### config.mk
export PLATFORM = ihp-sg13g2
export DESIGN_NAME = clock_get_sampler
export DESIGN_NICKNAME = d
export VERILOG_FILES = /design/src/rtl/clock_get_sampler.sv
export SDC_FILE = /design/constraint.sdc
export NUM_CORES = 1
export LEC_CHECK = 0
export BUFFER_PORTS_ARGS = -buffer_cell sg13g2_buf_2
export CAP_MARGIN = 5
export CORE_MARGIN = 24
export CORE_UTILIZATION = 60
export CTS_CLUSTER_SIZE = 4
export DETAILED_ROUTE_END_ITERATION = 7
export GPL_ROUTABILITY_DRIVEN = 0
export PLACE_DENSITY = 0.87
export SKIP_CTS_REPAIR_TIMING = 1
export SLEW_MARGIN = 20
export SYNTH_ARGS = -nofsm -noshare
export SYNTH_HDL_FRONTEND = slang
export SYNTH_SLANG_ARGS = --single-unit
### constraint.sdc
create_clock -name clk -period 4.6 [get_ports clk]
set_clock_uncertainty 0.2 [all_clocks]
set_input_delay 0 -clock clk [delete_from_list [all_inputs] [get_ports clk]]
set_output_delay 0 -clock clk [all_outputs]
set_load 0.05 [all_outputs]
### src/rtl/clock_get_sampler.sv
// clock_get_sampler: Avalon-MM slave that synchronizes the asynchronous
// time-of-day bus, commits a value to the snapshot only after it has been
// stable for a programmable number of cycles, and flags each commit.
//
// Optional feature macro: CLOCK_GET_SAMPLER_IRQ_EN
//   defined   -> control bit1 (irq_en) exists, irq = irq_en & new
//   undefined -> control bit1 reads 0, irq tied low
module clock_get_sampler #(
    parameter int DATA_W     = 14,
    parameter int SETTLE_W   = 8,
    parameter int SETTLE_RST = 16
) (
    input  logic              clk,
    input  logic              reset_n,
    input  logic              chipselect,
    input  logic [1:0]        address,
    input  logic              read,
    input  logic              write_n,
    input  logic [31:0]       writedata,
    input  logic [DATA_W-1:0] in_port,
    output logic [31:0]       readdata,
    output logic              irq
);

    localparam logic [1:0] ST_IDLE    = 2'd0;
    localparam logic [1:0] ST_SETTLE  = 2'd1;
    localparam logic [1:0] ST_CAPTURE = 2'd2;

    localparam logic [1:0] A_SNAP   = 2'd0;
    localparam logic [1:0] A_CTRL   = 2'd1;
    localparam logic [1:0] A_STAT   = 2'd2;
    localparam logic [1:0] A_SETTLE = 2'd3;

    logic [DATA_W-1:0]   s1_q, s2_q;
    logic [1:0]          state_q, state_d;
    logic [DATA_W-1:0]   cand_q, cand_d;
    logic [SETTLE_W-1:0] cnt_q, cnt_d;
    logic [DATA_W-1:0]   snap_q, snap_d;
    logic [15:0]         chg_q, chg_d;
    logic                new_q, new_d;
    logic                ovr_q, ovr_d;
    logic                en_q;
    logic [SETTLE_W-1:0] settle_q;
    logic [31:0]         rdata_q, rdata_d;
    logic                irq_en;
    logic                capture;

    logic wr_en, rd_en;
    logic [SETTLE_W-1:0] settle_eff, settle_last;
    logic busy;
    logic unused_wdata;

    assign wr_en = chipselect & ~write_n;
    assign rd_en = chipselect & read;
    assign busy  = (state_q != ST_IDLE);

    // A programmed settle of 0 is treated as 1 so the window is never empty.
    assign settle_eff  = (settle_q == '0) ? SETTLE_W'(1) : settle_q;
    assign settle_last = settle_eff - SETTLE_W'(1);

    assign unused_wdata = ^writedata[31:SETTLE_W];

    // Two-flop synchronizer for the asynchronous time bus.
    always_ff @(posedge clk or negedge reset_n) begin
        if (!reset_n) begin
            s1_q <= '0;
            s2_q <= '0;
        end else begin
            s1_q <= in_port;
            s2_q <= s1_q;
        end
    end

    // Capture FSM next state: settle window restarts on any change; the
    // compare uses >= so lowering settle mid-window captures on the next
    // stable cycle instead of waiting for the counter to wrap.
    always_comb begin
        state_d = state_q;
        cand_d  = cand_q;
        cnt_d   = cnt_q;
        snap_d  = snap_q;
        chg_d   = chg_q;
        capture = 1'b0;
        case (state_q)
            ST_IDLE: begin
                if (en_q && (s2_q != snap_q)) begin
                    state_d = ST_SETTLE;
                    cand_d  = s2_q;
                    cnt_d   = '0;
                end
            end
            ST_SETTLE: begin
                if (!en_q) begin
                    state_d = ST_IDLE;
                end else if (s2_q != cand_q) begin
                    cand_d = s2_q;
                    cnt_d  = '0;
                end else if (cnt_q >= settle_last) begin
                    state_d = ST_CAPTURE;
                end else begin
                    cnt_d = cnt_q + SETTLE_W'(1);
                end
            end
            ST_CAPTURE: begin
                state_d = ST_IDLE;
                snap_d  = cand_q;
                chg_d   = chg_q + 16'd1;
                capture = 1'b1;
            end
            default: state_d = ST_IDLE;
        endcase
    end

    // FSM and snapshot registers.
    always_ff @(posedge clk or negedge reset_n) begin
        if (!reset_n) begin
            state_q <= ST_IDLE;
            cand_q  <= '0;
            cnt_q   <= '0;
            snap_q  <= '0;
            chg_q   <= '0;
        end else begin
            state_q <= state_d;
            cand_q  <= cand_d;
            cnt_q   <= cnt_d;
            snap_q  <= snap_d;
            chg_q   <= chg_d;
        end
    end

    // Flag next state: a capture wins over a snapshot read (new) and over a
    // write-1-to-clear (overrun), so no event is lost on a collision.
    always_comb begin
        new_d = new_q;
        ovr_d = ovr_q;
        if (capture) begin
            new_d = 1'b1;
        end else if (rd_en && (address == A_SNAP)) begin
            new_d = 1'b0;
        end
        if (capture && new_q) begin
            ovr_d = 1'b1;
        end else if (wr_en && (address == A_STAT) && writedata[1]) begin
            ovr_d = 1'b0;
        end
    end

    // New-data and overrun flags.
    always_ff @(posedge clk or negedge reset_n) begin
        if (!reset_n) begin
            new_q <= 1'b0;
            ovr_q <= 1'b0;
        end else begin
            new_q <= new_d;
            ovr_q <= ovr_d;
        end
    end

    // Control and settle registers, written at the strobe edge.
    always_ff @(posedge clk or negedge reset_n) begin
        if (!reset_n) begin
            en_q     <= 1'b0;
            settle_q <= SETTLE_W'(SETTLE_RST);
        end else if (wr_en) begin
            if (address == A_CTRL)   en_q     <= writedata[0];
            if (address == A_SETTLE) settle_q <= writedata[SETTLE_W-1:0];
        end
    end

`ifdef CLOCK_GET_SAMPLER_IRQ_EN
    logic irq_en_q;

    // Interrupt enable bit.
    always_ff @(posedge clk or negedge reset_n) begin
        if (!reset_n) begin
            irq_en_q <= 1'b0;
        end else if (wr_en && (address == A_CTRL)) begin
            irq_en_q <= writedata[1];
        end
    end

    assign irq_en = irq_en_q;
    assign irq    = irq_en_q & new_q;
`else
    assign irq_en = 1'b0;
    assign irq    = 1'b0;
`endif

    // Read mux; bus idles at 0 when not being read.
    always_comb begin
        rdata_d = '0;
        if (rd_en) begin
            case (address)
                A_SNAP:   rdata_d = {{(32-DATA_W){1'b0}}, snap_q};
                A_CTRL:   rdata_d = {30'd0, irq_en, en_q};
                A_STAT:   rdata_d = {chg_q, 13'd0, busy, ovr_q, new_q};
                A_SETTLE: rdata_d = {{(32-SETTLE_W){1'b0}}, settle_q};
                default:  rdata_d = '0;
            endcase
        end
    end

    // Registered read data, one cycle of latency.
    always_ff @(posedge clk or negedge reset_n) begin
        if (!reset_n) begin
            rdata_q <= '0;
        end else begin
            rdata_q <= rdata_d;
        end
    end

    assign readdata = rdata_q;

endmodule

### ihp-sg13g2_excerpts/config.mk
# Excerpt of ihp-sg13g2/config.mk
# The design's config.mk overrides what is set with ?=.
export DONT_USE_CELLS += \
sg13g2_lgcp_1 \
sg13g2_sighold \
sg13g2_slgcp_1 \
sg13g2_dfrbp_2
export IO_PLACER_V ?= Metal2
export IO_PLACER_H ?= Metal3
export CORE_MARGIN ?= 17.5
export PLACE_DENSITY ?= 0.65
export MIN_ROUTING_LAYER    ?= Metal2
export MAX_ROUTING_LAYER    ?= Metal5
### ihp-sg13g2_excerpts/tech.lef
# Excerpt of ihp-sg13g2/lef/sg13g2_tech.lef
LAYER Metal2
  TYPE ROUTING ;
  DIRECTION VERTICAL ;
  PITCH 0.48 ;
  WIDTH 0.20 ;
END Metal2
LAYER Metal3
  TYPE ROUTING ;
  DIRECTION HORIZONTAL ;
  PITCH 0.42 ;
  WIDTH 0.20 ;
END Metal3
LAYER Metal4
  TYPE ROUTING ;
  DIRECTION VERTICAL ;
  PITCH 0.48 ;
  WIDTH 0.20 ;
END Metal4
LAYER Metal5
  TYPE ROUTING ;
  DIRECTION HORIZONTAL ;
  PITCH 0.42 ;
  WIDTH 0.20 ;
END Metal5
# Excerpt of ihp-sg13g2/lef/sg13g2_stdcell.lef
SITE CoreSite
  CLASS CORE ;
  SIZE 0.48 BY 3.78 ;
END CoreSite
### ihp-sg13g2_excerpts/setRC.tcl
# Excerpt of ihp-sg13g2/setRC.tcl
# kohm/um and pF/um, for estimates until the routed wires are extracted.
set_layer_rc -layer Metal2 -resistance 2.53519E-03 -capacitance 1.69121E-04
set_layer_rc -layer Metal3 -resistance 1.54329E-03 -capacitance 1.82832E-04
set_layer_rc -layer Metal4 -resistance 6.31424E-04 -capacitance 1.66454E-04
set_layer_rc -layer Metal5 -resistance 6.84051E-04 -capacitance 8.57431E-05
set_wire_rc -signal -resistance 2.07259E-03 -capacitance 1.73072E-04
set_wire_rc -clock -resistance 2.48603E-03 -capacitance 1.44812E-04
### ihp-sg13g2_excerpts/cells.lib
/* Excerpt of the cell library that the flow read, with its values unchanged. Cells: for some kinds
   of gate, the type with the most total area after synthesis (run 1). It also covers part of the
   worst setup path after layout (run 1). Delay tables are given for some arcs of that path, cut to
   the rows and columns near its slews and loads. Where several tables fit an arc's edges, the
   slowest sets its delay; tables that set no delay on this path are left out. Everything else is
   left out. */
/* ihp-sg13g2/lib/sg13g2_stdcell_typ_1p20V_25C.lib */
library (sg13g2_stdcell_typ_1p20V_25C) {
  delay_model : table_lookup;
  capacitive_load_unit (1,pf);
  leakage_power_unit : "1pW";
  time_unit : "1ns";
  voltage_unit : "1V";
  nom_temperature : 25;
  nom_voltage : 1.2;
  operating_conditions (sg13g2_stdcell_typ_1p20V_25C) {
    process : 1;
    temperature : 25;
    voltage : 1.2;
  }
  lu_table_template (TIMING_DELAY_7x7ds1) {
    variable_1 : input_net_transition;
    variable_2 : total_output_net_capacitance;
  }
  cell (sg13g2_and2_1) {
    area : 9.072;
    cell_leakage_power : 137.61;
    pin (X) {
      direction : "output";
      function : "(A*B)";
      timing () {
        related_pin : "B";
        timing_sense : positive_unate;
        timing_type : combinational;
        cell_rise (TIMING_DELAY_7x7ds1) {
          index_1 ("0.0186, 0.0966");
          index_2 ("0.001, 0.0234, 0.039");
          values ( \
            "0.0708644, 0.139707, 0.183297", \
            "0.101782, 0.171414, 0.21506" \
          );
        }
      }
    }
    pin (A) {
      direction : "input";
      capacitance : 0.00254256;
    }
    pin (B) {
      direction : "input";
      capacitance : 0.00253612;
    }
  }
  cell (sg13g2_dfrbpq_1) {
    area : 48.9888;
    cell_leakage_power : 510.516;
    pin (Q) {
      direction : "output";
      function : "IQ";
    }
    pin (CLK) {
      direction : "input";
      capacitance : 0.00276968;
    }
    pin (D) {
      direction : "input";
      capacitance : 0.00141962;
    }
    pin (RESET_B) {
      direction : "input";
      capacitance : 0.00508666;
    }
    ff (IQ,IQN) {
      clear : "RESET_B'";
      clocked_on : "CLK";
      next_state : "D";
    }
  }
  cell (sg13g2_dlygate4sd3_1) {
    area : 16.3296;
    pin (X) {
      direction : "output";
      function : "A";
      timing () {
        related_pin : "A";
        timing_sense : positive_unate;
        timing_type : combinational;
        cell_rise (TIMING_DELAY_7x7ds1) {
          index_1 ("0.0186, 0.0966, 0.174, 0.3294");
          index_2 ("0.001, 0.0234, 0.039");
          values ( \
            "0.345051, 0.422955, 0.467798", \
            "0.385669, 0.463611, 0.508373", \
            "0.415674, 0.493533, 0.53849", \
            "0.461351, 0.539393, 0.584227" \
          );
        }
      }
    }
    pin (A) {
      direction : "input";
      capacitance : 0.00150175;
    }
  }
  cell (sg13g2_mux2_1) {
    area : 18.144;
    cell_leakage_power : 246.339;
    pin (X) {
      direction : "output";
      function : "(!S*A0)+(S*A1)";
    }
    pin (A0) {
      direction : "input";
      capacitance : 0.00278055;
    }
    pin (A1) {
      direction : "input";
      capacitance : 0.00288461;
    }
    pin (S) {
      direction : "input";
      capacitance : 0.00505031;
    }
  }
  cell (sg13g2_nand2_1) {
    area : 7.2576;
    pin (Y) {
      direction : "output";
      function : "!(A*B)";
      timing () {
        related_pin : "B";
        timing_sense : negative_unate;
        timing_type : combinational;
        cell_fall (TIMING_DELAY_7x7ds1) {
          index_1 ("0.0966, 0.174, 0.3294");
          index_2 ("0.001, 0.0234, 0.039");
          values ( \
            "0.0596944, 0.16506, 0.229528", \
            "0.0739712, 0.196359, 0.264002", \
            "0.0923331, 0.247586, 0.323694" \
          );
        }
      }
    }
    pin (A) {
      direction : "input";
      capacitance : 0.00288593;
    }
    pin (B) {
      direction : "input";
      capacitance : 0.00297812;
    }
  }
  cell (sg13g2_nor2_1) {
    area : 7.2576;
    cell_leakage_power : 82.9235;
    pin (Y) {
      direction : "output";
      function : "!(A+B)";
    }
    pin (A) {
      direction : "input";
      capacitance : 0.00304068;
    }
    pin (B) {
      direction : "input";
      capacitance : 0.00291906;
    }
  }
  cell (sg13g2_o21ai_1) {
    area : 9.072;
    pin (Y) {
      direction : "output";
      function : "!((A1+A2)*B1)";
      timing () {
        related_pin : "B1";
        timing_sense : negative_unate;
        timing_type : combinational;
        when : "(!A1 * A2)";
        cell_rise (TIMING_DELAY_7x7ds1) {
          index_1 ("0.0186, 0.0966, 0.174");
          index_2 ("0.001, 0.0234, 0.039");
          values ( \
            "0.0262113, 0.103863, 0.156151", \
            "0.049992, 0.147256, 0.200681", \
            "0.0625123, 0.18345, 0.241251" \
          );
        }
      }
    }
    pin (A1) {
      direction : "input";
      capacitance : 0.00337155;
    }
    pin (A2) {
      direction : "input";
      capacitance : 0.0033406;
    }
    pin (B1) {
      direction : "input";
      capacitance : 0.00320963;
    }
  }
  cell (sg13g2_xnor2_1) {
    area : 14.5152;
    cell_leakage_power : 194.767;
    pin (Y) {
      direction : "output";
      function : "!(A^B)";
    }
    pin (A) {
      direction : "input";
      capacitance : 0.00562179;
    }
    pin (B) {
      direction : "input";
      capacitance : 0.00508831;
    }
  }
}
# == Yosys cells after proc, flatten, opt, wreduce, memory -nomap -nowiden ==
# Cells that the tools add are included.
# W data, S select, Z words.
# word_totals
in_bits,53
wordCells,71
out_inout_bits,33
ff_bits,125
# op_classes
mux,22
n_lt_le_gt_ge,1
bitwise_logic,3
eq_ne,13
n_addsub,3
reduce_logical,17
# op_table
operator,n
$pmux W32 S4,1
$mux W14,3
$mux W8,5
$mux W32,1
$ne A14 B14 Y1,2
$pmux W14 S2,1
$add A16 B1 Y16 const B,1
$pmux W8 S2,1
$ne A3 B3 Y1 const B,3
$add A8 B1 Y8 const B,1
$ge A8 B8 Y1,1
$logic_not A8 Y1,1
$mux W2,4
$reduce_and A4 Y1,2
$reduce_bool A2 Y1,4
$sub A8 B1 Y8 const B,1
$eq A2 B2 Y1 const B,3
$ne A2 B2 Y1 const B,3
$logic_and A1 B1 Y1,5
$mux W1,5
$eq A2 B1 Y1 const B,2
$logic_not A2 Y1,2
$pmux W2 S2,1
$reduce_and A2 Y1,2
3 further kinds,4

# == Longest topological paths before layout ==
# Gate-level depths: netlist (run 1).
# depth
depth_word,8
depth_mapped,10
mapped_depth_nobuf,8

# == Worst setup path after synthesis (run 1) ==
# Ideal clock, no wire load.
# synth_path
path_type,register to register
startpoint,register state_q[1]
endpoint,register chg_q[15]
arrival_time_ns,1.352
n_path_buf,1
slack_ns,2.926
setup_time_ns,0.122
required_ns,4.278
path_stages_with_launch,10
synth_period_minus_slack_ns,1.674
path_cell_list,dfrbpq_1 > nor2b_2 > buf_8 > and3_2 > and4_1 > nand3_1 > nor2_2 > and3_2 > nand3_1 > xnor2_1
# synth_via
elab_chain_cells,1
# synth_lines
item,line_no,rtl
from (decl),35,"logic [1:0] state_q, state_d;"
from (signal assigned),123,state_q <= state_d;
$eq A2 B2 Y1,84,case (state_q)
to (signal assigned),127,chg_q <= chg_d;
to (decl),39,"logic [15:0] chg_q, chg_d;"
# Every way passes these cells.
# A chain may end at the register's enable or synchronous reset.

# == Final worst setup path (run 1) ==
# layout_path
startpoint,input port chipselect
endpoint,register settle_q[7]
# layout_via
elab_chain_cells,2
# layout_lines
item,line_no,rtl
from (decl),15,"input logic chipselect,"
$and A1 B1 Y1,53,assign wr_en = chipselect & ~write_n;
$reduce_and A2 Y1 (no source line),n/a,
to (signal assigned),163,settle_q <= SETTLE_W'(SETTLE_RST);
to (signal assigned),166,if (address == A_SETTLE) settle_q <= writedata[SETTLE_W-1:0];
to (decl),43,logic [SETTLE_W-1:0] settle_q;
# Every way passes these cells.

# == Use of the excerpt's cells after synthesis (run 1) ==
# synth_cell_usage
lib_cell,n,area_um2
dfrbpq_1,123,6025.6
mux2_1,34,616.9
xnor2_1,25,362.9
and2_1,28,254.0
nor2_1,28,203.2
o21ai_1,22,199.6
nand2_1,18,130.6
other types (27),138,1478.3
total,416,9271.1

# == Worst setup path after layout (run 1), arc by arc ==
# With extracted wires. A load is pins plus wire; the timer also models wire resistance, so a delay can differ from the table's value at that load.
# layout_path_start
path_type,input to register
port_arrival_ns,0.0000
# layout_arcs
lib_cell,pins,edges,wire_delay_in_ns,input_slew_ns,fanout,load_cap_pF,arc_delay_ns
dlygate4sd3_1,A -> X,rise -> rise,0.0000,0.0001,1,0.0039,0.3454
buf_2,A -> X,rise -> rise,0.0000,0.0377,2,0.0098,0.0788
nor2b_1,B_N -> Y,rise -> rise,0.0001,0.0317,2,0.0133,0.1496
dlygate4sd3_1,A -> X,rise -> rise,0.0002,0.1240,2,0.0130,0.4378
and2_1,B -> X,rise -> rise,0.0001,0.0712,7,0.0374,0.2001
buf_1,A -> X,rise -> rise,0.0004,0.1599,7,0.0321,0.1910
nand2_1,B -> Y,rise -> fall,0.0004,0.1370,1,0.0066,0.0958
dlygate4sd3_1,A -> X,fall -> fall,0.0001,0.0603,1,0.0051,0.3961
o21ai_1,B1 -> Y,fall -> rise,0.0000,0.0425,1,0.0027,0.0398
dlygate4sd3_1,A -> X,rise -> rise,0.0000,0.0771,1,0.0044,0.3875
# layout_path_end
arrival_time_ns,2.3232
required_ns,4.6996
slack_ns,2.3764

==> flow_summary.yaml, run 1 <==
outcome:
  outcome: "finished with violations"
  violations: "hold timing, fanout limit"
drt:
  via_per_inst: 6.10
  wl_per_cell_um: 27.3
  wirelength_um: 16700
  drc_errors: 0
  firstDrtPassIters: 4
  ant_nets: 0
  via_count: 3732
  drt_iter0_drc: 326
place:
  dp.cells: 490
  place_area_mm2: 0.00986
  io_buffers: 58
  dpl.hpwl_um: 10800
synthesis:
  synth.area.mux_share: 0.0706
  ys_ff_latch: 123
  yosys_warnings: 1
  synth_comb_area_leader: "simple AND/OR/NAND/NOR gates"
  synthCells: 416
  yosysUniqueCellTypes: 34
  yosys.area_share.simple: 0.126
  synth_compound_area_frac: 0.0553
  seq_area_frac_synth: 0.650
  avgSynthCellArea_um2: 22.3
  synth_top_area_frac: 0.650
  syn_area_mm2: 0.00927
  synth_top_cell_by_area: "dfrbpq_1"
  synthXorXnorAreaFrac: 0.0705
  ys_top_cells_by_area: "dfrbpq_1, mux2_1, xnor2_1"
  ys.flop_type: "dfrbpq_1"
worst_hold_path:
  min_path_type: "reg -> reg"
clock_network:
  clockBufferDepth: 3
  clock_latency_ns: 0.42
  cts-htree-levels: 5
  numCtsBuffers: 49
  cts_tree: "built"
  ctsRootBufferMaster: "buf_4"
  cts_sinks: 123
  clk_pin_slew_worst_paths_ns: 0.04
power_and_ir_drop:
  power.density_mw_per_mm2: 220
  p_leak_nw: 303
  ir_worst_vdd_v: 0.00270
timing:
  fin_crit_sh: 0.483
  fin_hold_ws_ns: -0.00821
  period_minus_slack_ns: 2.22
  fmaxAchievable_mhz: 450
  drv_fanout: 1
  relSlewSlack: 0.800
  setup_viol: 0
  drv_slew: 0
  finalHoldViolations: 8
  setup_tns_ns: 0
  rsz0062_at_grt: "no"
  worst_pin_slew_ns: 0.503
die:
  initial_core_util: 0.619
  die_x_um: 172
  nWellTaps: 0
  rows: 32
  die-area_mm2: 0.0297
  die_y_um: 172
  ioPinCount: 86
  core-area_mm2: 0.0150
grt:
  antenna_found_initial: 0
  gr-total-overflow: 0
  grt_pass1_wl_um: 23900
  grt_pass1_vias: 3576
  track_usage: 0.0707
  grt_max_degree: 17
critical_path:
  worstPathMaxFanout: 7
  crit_path_start_kind: "primary input"
  crit_type: "in -> reg"
  critPathRequiredTime_ns: 4.70
  crit_arrival_ns: 2.32
  endpoint_kind: "flip-flop"
final_layout:
  instances_no_fill: 612
  nNetsFinal: 662
  syn2layout_area_growth_pct: 27.9
  final_area_mm2: 0.0119
  utilization: 0.792
  layout-drive-gt1-share: 0.185
  n_antenna_cell: 0
flow_run:
  cap_violations: 0
-- critical path, stage by stage --
cell           delay (ns)
dlygate4sd3_1        0.35
buf_2                0.08
nor2b_1              0.15
dlygate4sd3_1        0.44
and2_1               0.20
buf_1                0.19
nand2_1              0.10
dlygate4sd3_1        0.40
o21ai_1              0.04
dlygate4sd3_1        0.39
-- cell usage after synthesis (2+ instances only) --
cell      number
nand2b_1       7
a21oi_1       11
nand4_1        7
nand3_1        8
nand3b_1       3
nor2_1        28
buf_4          2
inv_1         17
xnor2_1       25
buf_1         10
xor2_1        20
or3_1          2
or2_1          3
nand2_1       18
and2_1        28
nor3_1         5
nor3_2         2
o21ai_1       22
buf_8          2
and3_2         2
a21o_1         2
mux2_1        34
a22oi_1       12
a221oi_1       4
nor2b_1        5
dfrbpq_1     123
nor4_1         7
-- through the flow --
| stage | worst slack (ns) | power [mW] |
|---|---|---|
| after floorplan | 2.93 | 1.69 |
| after global placement | 2.67 | 1.74 |
| after detailed placement | 2.59 | 1.75 |
| after CTS | 2.51 | 2.56 |
| after global routing | 2.29 | 2.69 |
| final | 2.38 | 2.61 |
-- logic make-up (layout without fill, tap and decap cells) --
group,after synthesis,count (layout)
flip-flops,123,123
AO/OA/AOI/OAI,51,51
buffers and inverters,32,226
multiplexers,35,35
other,1,3
AND/OR/NAND/NOR,129,129
XOR/XNOR,45,45
-- final cells by class --
| class | count | area (µm²) |
|---|---|---|
| sequential | 123 | 6030 |
| clock buffer | 49 | 856 |
| inverter | 17 | 92.5 |
| timing repair buffer | 155 | 1850 |
| clock inverter | 5 | 27.2 |
| tie | 3 | 21.8 |
| fill | 514 | 3120 |
| multi-input combinational | 260 | 2990 |
-- where the power goes --
group          total, mW  switching, mW  internal (mW)
Combinational      0.219         0.0973          0.122
Sequential          1.57         0.0488           1.52
Clock              0.822          0.304          0.518
Total               2.61          0.450           2.16
-- sequential cells by signal, indices dropped and copies added (netlist names), 2 cells and up --
signal,cells
chg_q,16
s2_q,14
settle_q,8
cand_q,14
snap_q,14
readdata,30
state_q,2
s1_q,14
cnt_q,8
-- worst paths after layout --
check                                           to  slack, ns               startpoint  cells after the start
max                        settle_q[7]$_DFFE_PN0P_       2.38               chipselect                     10
min reg2reg                     s2_q[13]$_DFF_PN0_     -0.008       s1_q[13]$_DFF_PN0_                      0
max reg2reg                   cnt_q[2]$_DFFE_PN0P_       2.45  settle_q[0]$_DFFE_PN0P_                      8
min in group asynchronous   state_q[1]$_DFFE_PN0P_       0.10                  reset_n                      3
min                             s2_q[13]$_DFF_PN0_     -0.008       s1_q[13]$_DFF_PN0_                      0
max in group asynchronous        s2_q[5]$_DFF_PN0_       3.11                  reset_n                      7
-- routing by layer --
layer / track usage / part of all wire / vias to the layer above / routed length, µm
Metal1: - / - / 1912 / -
Metal2: 0.178 / 0.55 / 1697 / 9170
Metal3: 0.110 / 0.41 / 123 / 6820
Metal4: 0.00246 / 0.043 / 0 / 721
Metal5: 0 / 0 / - / 0
-- cells in the final DEF (no fill, tap or decap), types with 7 or more instances in the layout --
cell and count:
nand4_1 7, dlygate4sd3_1 68, o21ai_1 22, a21oi_1 11, and2_1 28, dfrbpq_1 123, xnor2_1 25, buf_8 16
nand3_1 8, a22oi_1 12, nand2_1 18, nor4_1 7, mux2_1 34, inv_1 22, nand2b_1 7, buf_1 29
buf_2 58, buf_4 33, nor2_1 28, xor2_1 20
Power figures use the tool's default switching activity.
==> inputs of run 2 (changes only) <==
--- a/config.mk
+++ b/config.mk
@@ -5,14 +5,15 @@
 export SDC_FILE = /design/constraint.sdc
 export NUM_CORES = 1
 export LEC_CHECK = 0
+export ABC_AREA = 1
 export BUFFER_PORTS_ARGS = -buffer_cell sg13g2_buf_2
 export CAP_MARGIN = 5
 export CORE_MARGIN = 24
-export CORE_UTILIZATION = 60
+export CORE_UTILIZATION = 50
 export CTS_CLUSTER_SIZE = 4
 export DETAILED_ROUTE_END_ITERATION = 7
 export GPL_ROUTABILITY_DRIVEN = 0
-export PLACE_DENSITY = 0.87
+export PLACE_DENSITY = 0.77
 export SKIP_CTS_REPAIR_TIMING = 1
 export SLEW_MARGIN = 20
 export SYNTH_ARGS = -nofsm -noshare
==> constraint.sdc (replaced) <==
create_clock -name clk -period 1.9 [get_ports clk]
set_clock_uncertainty 0.2 [all_clocks]
set_input_delay 0 -clock clk [delete_from_list [all_inputs] [get_ports clk]]
set_output_delay 0 -clock clk [all_outputs]
set_load 0.05 [all_outputs]
==> run 2 against run 1 <==
The run ends with hold timing, fanout limit, setup timing unresolved. Clock-buffer cell count is the same. Die area grew 15%. Clock power grew to 2.5 times the previous value. Largest power group unchanged. Highest routed layer is now Metal5.
==> flow_summary.yaml, run 2 <==
outcome:
  outcome: "finished with violations"
  violations: "hold timing, fanout limit, setup timing"
flow_run:
  cap_violations: 0
synthesis:
  avgSynthCellArea_um2: 18.1
  yosysUniqueCellTypes: 24
  synth_top_area_frac: 0.647
  synthCells: 514
  ys_ff_latch: 123
  synth_top_cell_by_area: "dfrbpq_1"
  synthTopCellsByCount: "dfrbpq_1, nand2_1, inv_1"
  seq_area_frac_synth: 0.647
  ys_top_cells_by_area: "dfrbpq_1, nand2_1, o21ai_1"
  yosys_warnings: 1
  ys.flop_type: "dfrbpq_1"
  syn_area_mm2: 0.00932
  yosysMostFrequentCell: "dfrbpq_1"
timing:
  relSlewSlack: 0.834
  worst_pin_slew_ns: 0.416
  setup_tns_ns: -0.118
  drv_fanout: 1
  fin_crit_sh: 1.02
  setup_viol: 6
  fin_ws_ns: -0.0334
  drv_slew: 0
  finalHoldViolations: 9
  rsz0062_at_grt: "yes"
  period_minus_slack_ns: 1.93
  fin_hold_ws_ns: -0.0161
  fmaxAchievable_mhz: 517
final_layout:
  final_cell_mix: "dfrbpq_1, nand2_1, buf_1, dlygate4sd3_1, inv_1"
  layout_commonest_cell: "dfrbpq_1"
  n_antenna_cell: 0
  largest_register_ffs: 30
  utilization: 0.697
  syn2layout_area_growth_pct: 34.9
  nNetsFinal: 825
  layout-drive-gt1-share: 0.166
drt:
  metal2_length_um: 11500
  metal4_wirelength_um: 2400
  via_per_inst: 6.25
  wl_per_cell_um: 27.9
  metal3_length_um: 7750
  top_layer: "Metal5"
  wirelength_um: 21600
  ant_nets: 0
  via_count: 4844
  drc_errors: 0
  drt_iter0_drc: 406
  firstDrtPassIters: 4
clock_network:
  clockBufferDepth: 3
  cts_tree: "built"
  ctsRootBufferMaster: "buf_4"
  cts_sinks: 123
  numCtsBuffers: 49
  clk_pin_slew_worst_paths_ns: 0.04
  clock_latency_ns: 0.44
  cts-htree-levels: 5
die:
  die_x_um: 185
  initial_core_util: 0.517
  nWellTaps: 0
  die_y_um: 185
  rows: 35
  die-area_mm2: 0.0340
  core-area_mm2: 0.0180
  ioPinCount: 86
critical_path:
  r2r-start: "settle_q[2]$_DFFE_PN0P_"
  crit_path_start_kind: "flip-flop"
  rr_worst_depth: 15
  worstPathMaxFanout: 8
  endpoint_kind: "flip-flop"
  crit_arrival_ns: 2.03
  reg2reg_slack_ns: -0.03
  crit_type: "reg -> reg"
  critPathRequiredTime_ns: 2.00
  rr_endpoint: "cnt_q[4]$_DFFE_PN0P_"
power_and_ir_drop:
  p_leak_nw: 450
  power.density_mw_per_mm2: 539
  ir_worst_vdd_v: 0.00659
worst_hold_path:
  min_from: "s1_q[3]$_DFF_PN0_"
  min_to: "s2_q[3]$_DFF_PN0_"
  min_path_cells: 0
  min_path_type: "reg -> reg"
grt:
  antenna_found_initial: 0
  track_usage: 0.0671
  gr-total-overflow: 0
  grt_pass1_vias: 4045
  grt_pass1_wl_um: 26100
  grt_max_degree: 17
place:
  dpl.hpwl_um: 12100
  io_buffers: 58
## run 2: cell types whose count changed in the layout (fill, tap and decap cells not counted), moves of 20 or more
cell | previous run | this run
and2_1 | 28 | 2
buf_1 | 29 | 83
inv_1 | 22 | 73
mux2_1 | 34 | 4
nand2_1 | 18 | 84
nand3_1 | 8 | 28
nor3_1 | 5 | 26
o21ai_1 | 22 | 42
## run 2: power breakdown
part	total [mW]	switching [mW]	internal (mW)
Sequential	3.92	0.135	3.78
Clock	2.06	0.805	1.26
Combinational	0.800	0.451	0.349
Total	6.78	1.39	5.39
## run 2: final cells by class
cell class,count,area (µm²)
repair buffers,222,2450
inverters,69,381
clock inverters,5,27.2
tie cells,3,21.8
clock buffers,49,856
multi-input cells,304,2800
flip-flops and latches,123,6030
fillers,748,5460
## run 2: per-layer routing
| layer | global-route usage | vias to the layer above |
|---|---|---|
| Metal1 | - | 2284 |
| Metal2 | 0.179 | 2243 |
| Metal3 | 0.0985 | 315 |
| Metal4 | 0 | 2 |
| Metal5 | 0 | - |
## run 2: logic make-up after synthesis
family | after synthesis | synth area share
and+or+nand+nor | 207 | 0.181
DFF | 123 | 0.647
AOI/OAI and AO/OA | 72 | 0.0767
xor gates and xnor gates | 21 | 0.0327
buffers and inverters | 86 | 0.0539
other | 1 | 0.000779
muxes | 4 | 0.00779
## run 2: worst max-delay path by stage
| stage | startpoint | to | slack [ns] |
|---|---|---|---|
| 6_report | settle_q[2]$_DFFE_PN0P_ | cnt_q[4]$_DFFE_PN0P_ | -0.03 |
| 5_1_grt | settle_q[2]$_DFFE_PN0P_ | cnt_q[6]$_DFFE_PN0P_ | -0.14 |
| 4_1_cts | settle_q[2]$_DFFE_PN0P_ | cnt_q[4]$_DFFE_PN0P_ | 0.04 |
| 3_5_place_dp | settle_q[2]$_DFFE_PN0P_ | cnt_q[0]$_DFFE_PN0P_ | 0.05 |
| 3_3_place_gp | settle_q[2]$_DFFE_PN0P_ | cnt_q[7]$_DFFE_PN0P_ | 0.15 |
| 2_1_floorplan | state_q[1]$_DFFE_PN0P_ | chg_q[15]$_DFFE_PN0P_ | 0.09 |
## run 2: critical path: stages (launching register included)
cell      delay [ns]
dfrbpq_2        0.21
inv_1           0.06
nand2_1         0.09
nor2_2          0.09
buf_1           0.10
nand4_1         0.18
nand2_1         0.10
nand3_1         0.13
nand2_1         0.06
nor2b_1         0.05
nor2b_1         0.09
nand2_2         0.08
nand3_1         0.07
buf_4           0.13
nand3_1         0.11
nand2_1         0.06
## run 2: per-stage QoR
stage                     std cells  total power, mW  worst slack (ns)  cell area (µm²)
final                           775             6.78           -0.0334            12600
after global routing            775             7.00            -0.138            12600
after CTS                       660             6.51            0.0353            11000
after detailed placement        606             4.53            0.0528            10100
after global placement          606             4.49             0.155            10100
after floorplan                 516             4.28            0.0932             9330
==> inputs of run 3 (changes only) <==
--- a/config.mk
+++ b/config.mk
@@ -8,6 +8,7 @@
 export ABC_AREA = 1
 export BUFFER_PORTS_ARGS = -buffer_cell sg13g2_buf_2
 export CAP_MARGIN = 5
+export CORE_ASPECT_RATIO = 0.7
 export CORE_MARGIN = 24
 export CORE_UTILIZATION = 50
 export CTS_CLUSTER_SIZE = 4
==> run 3 against run 2 <==
The flow still finishes with violations (hold timing, fanout limit, setup timing). Clock power grew 70%. Via count is 4.3% lower. Hold slack better by 0.0086 ns. Critical path depth decreased by 7. First-iteration DRC count is 15% higher. Sequential power is essentially flat. Critical path type is now in -> reg.
==> flow_summary.yaml, run 3 (synthesis results as in run 2) <==
outcome:
  outcome: "finished with violations"
  violations: "hold timing, fanout limit, setup timing"
critical_path:
  r2r-start: "settle_q[5]$_DFFE_PN0P_"
  critPathRequiredTime_ns: 1.95
  endpoint_kind: "flip-flop"
  worstPathMaxFanout: 8
  reg2reg_slack_ns: -0.03
  crit_arrival_ns: 1.99
  crit_type: "in -> reg"
  rr_worst_depth: 17
  crit_path_start_kind: "primary input"
  rr_endpoint: "cnt_q[4]$_DFFE_PN0P_"
  crit_chain: "buf_2 > nand2_1 > nor3_1 > buf_1 > nand2_1 > dlygate4sd3_1 > o21ai_1 > dlygate4sd3_1"
  slowest_delay_ns: 0.49
  slowest_stage: "nor3_1"
timing:
  rsz0062_at_grt: "yes"
  fin_ws_ns: -0.0424
  drv_fanout: 1
  relSlewSlack: 0.775
  setup_viol: 10
  period_minus_slack_ns: 1.94
  finalHoldViolations: 4
  fin_hold_ws_ns: -0.00754
  drv_slew: 0
  fmaxAchievable_mhz: 515
  worst_pin_slew_ns: 0.565
  fin_crit_sh: 1.02
drt:
  drc_errors: 0
  via_per_inst: 6.16
  ant_nets: 0
  wirelength_um: 20700
  via_count: 4635
  drt_iter0_drc: 466
  firstDrtPassIters: 5
  metal3_length_um: 8590
  wl_per_cell_um: 27.5
  metal2_length_um: 10400
  metal4_wirelength_um: 1720
grt:
  antenna_found_initial: 0
  gr-total-overflow: 0
  grt_pass1_vias: 4084
  grt_max_degree: 17
  track_usage: 0.0677
  grt_pass1_wl_um: 26700
clock_network:
  cts-htree-levels: 5
  cts_sinks: 123
  clk_pin_slew_worst_paths_ns: 0.03
  numCtsBuffers: 49
  clockBufferDepth: 3
  clock_latency_ns: 0.37
  cts_tree: "built"
  ctsRootBufferMaster: "buf_8"
place:
  dpl.hpwl_um: 12300
  place_area_mm2: 0.0101
  io_buffers: 58
  dp.cells: 606
power_and_ir_drop:
  power.density_mw_per_mm2: 632
  p_leak_nw: 427
  ir_worst_vdd_v: 0.00552
final_layout:
  layout-drive-gt1-share: 0.173
  n_antenna_cell: 0
  nNetsFinal: 803
  final_cell_mix: "dfrbpq_1, nand2_1, dlygate4sd3_1, inv_1, buf_2"
  largest_register_ffs: 30
  layout_commonest_cell: "dfrbpq_1"
  instances_no_fill: 753
  syn2layout_area_growth_pct: 40.3
  final_area_mm2: 0.0131
die:
  initial_core_util: 0.522
  die_x_um: 211
  core-area_mm2: 0.0178
  ioPinCount: 86
  die_y_um: 162
  rows: 29
  die-area_mm2: 0.0343
  nWellTaps: 0
worst_hold_path:
  min_path_type: "reg -> reg"
  min_from: "s1_q[6]$_DFF_PN0_"
  min_path_cells: 0
  min_to: "s2_q[6]$_DFF_PN0_"
flow_run:
  cap_violations: 0
## run 3: worst max-delay path: cells and delay by family
family          cells  cell delay [ns]
buf+inv             4             1.17
simple gates        3             0.76
compound gates      1             0.05
## run 3: per-layer routing
layer | GRT usage | up-vias | part of all wire
Metal3 | 0.111 | 248 | 0.42
Metal1 | - | 2250 | -
Metal4 | 0.000129 | 0 | 0.083
Metal2 | 0.166 | 2137 | 0.50
Metal5 | 0 | - | 0
## run 3: power breakdown
part / internal [mW] / switching [mW]
Sequential: 3.79 / 0.129
Combinational: 0.360 / 0.474
Clock: 2.50 / 1.00
Total: 6.65 / 1.61
## run 3: area by class of cell
cell class,instances,area (µm²)
clock inverters,5,27.2
multi-input cells,304,2800
tie cells,3,21.8
repair buffers,200,2300
fillers,697,4770
flip-flops and latches,123,6030
clock buffers,49,1500
inverters,69,385
## run 3: stage by stage
stage                util  TNS (ns)  power, mW  setup WS [ns]
finish              0.733    -0.270       8.26        -0.0424
global placement    0.567         0       4.51         0.0624
detailed placement  0.567         0       4.55         0.0213
CTS                 0.653   -0.0170       8.03        -0.0170
global route        0.733     -1.61       8.51         -0.166
floorplan               -         0       4.28         0.0932
## run 3: worst max path at each step
stage	startpoint	endpoint	slack (ns)	depth (start not counted)
2_1_floorplan	state_q[1]$_DFFE_PN0P_	chg_q[15]$_DFFE_PN0P_	0.09	13
3_3_place_gp	cand_q[8]$_DFFE_PN0P_	cnt_q[4]$_DFFE_PN0P_	0.06	9
3_5_place_dp	state_q[1]$_DFFE_PN0P_	chg_q[15]$_DFFE_PN0P_	0.02	13
4_1_cts	state_q[1]$_DFFE_PN0P_	chg_q[15]$_DFFE_PN0P_	-0.02	13
5_1_grt	address[0]	settle_q[6]$_DFFE_PN0P_	-0.17	8
6_report	address[0]	settle_q[6]$_DFFE_PN0P_	-0.04	8
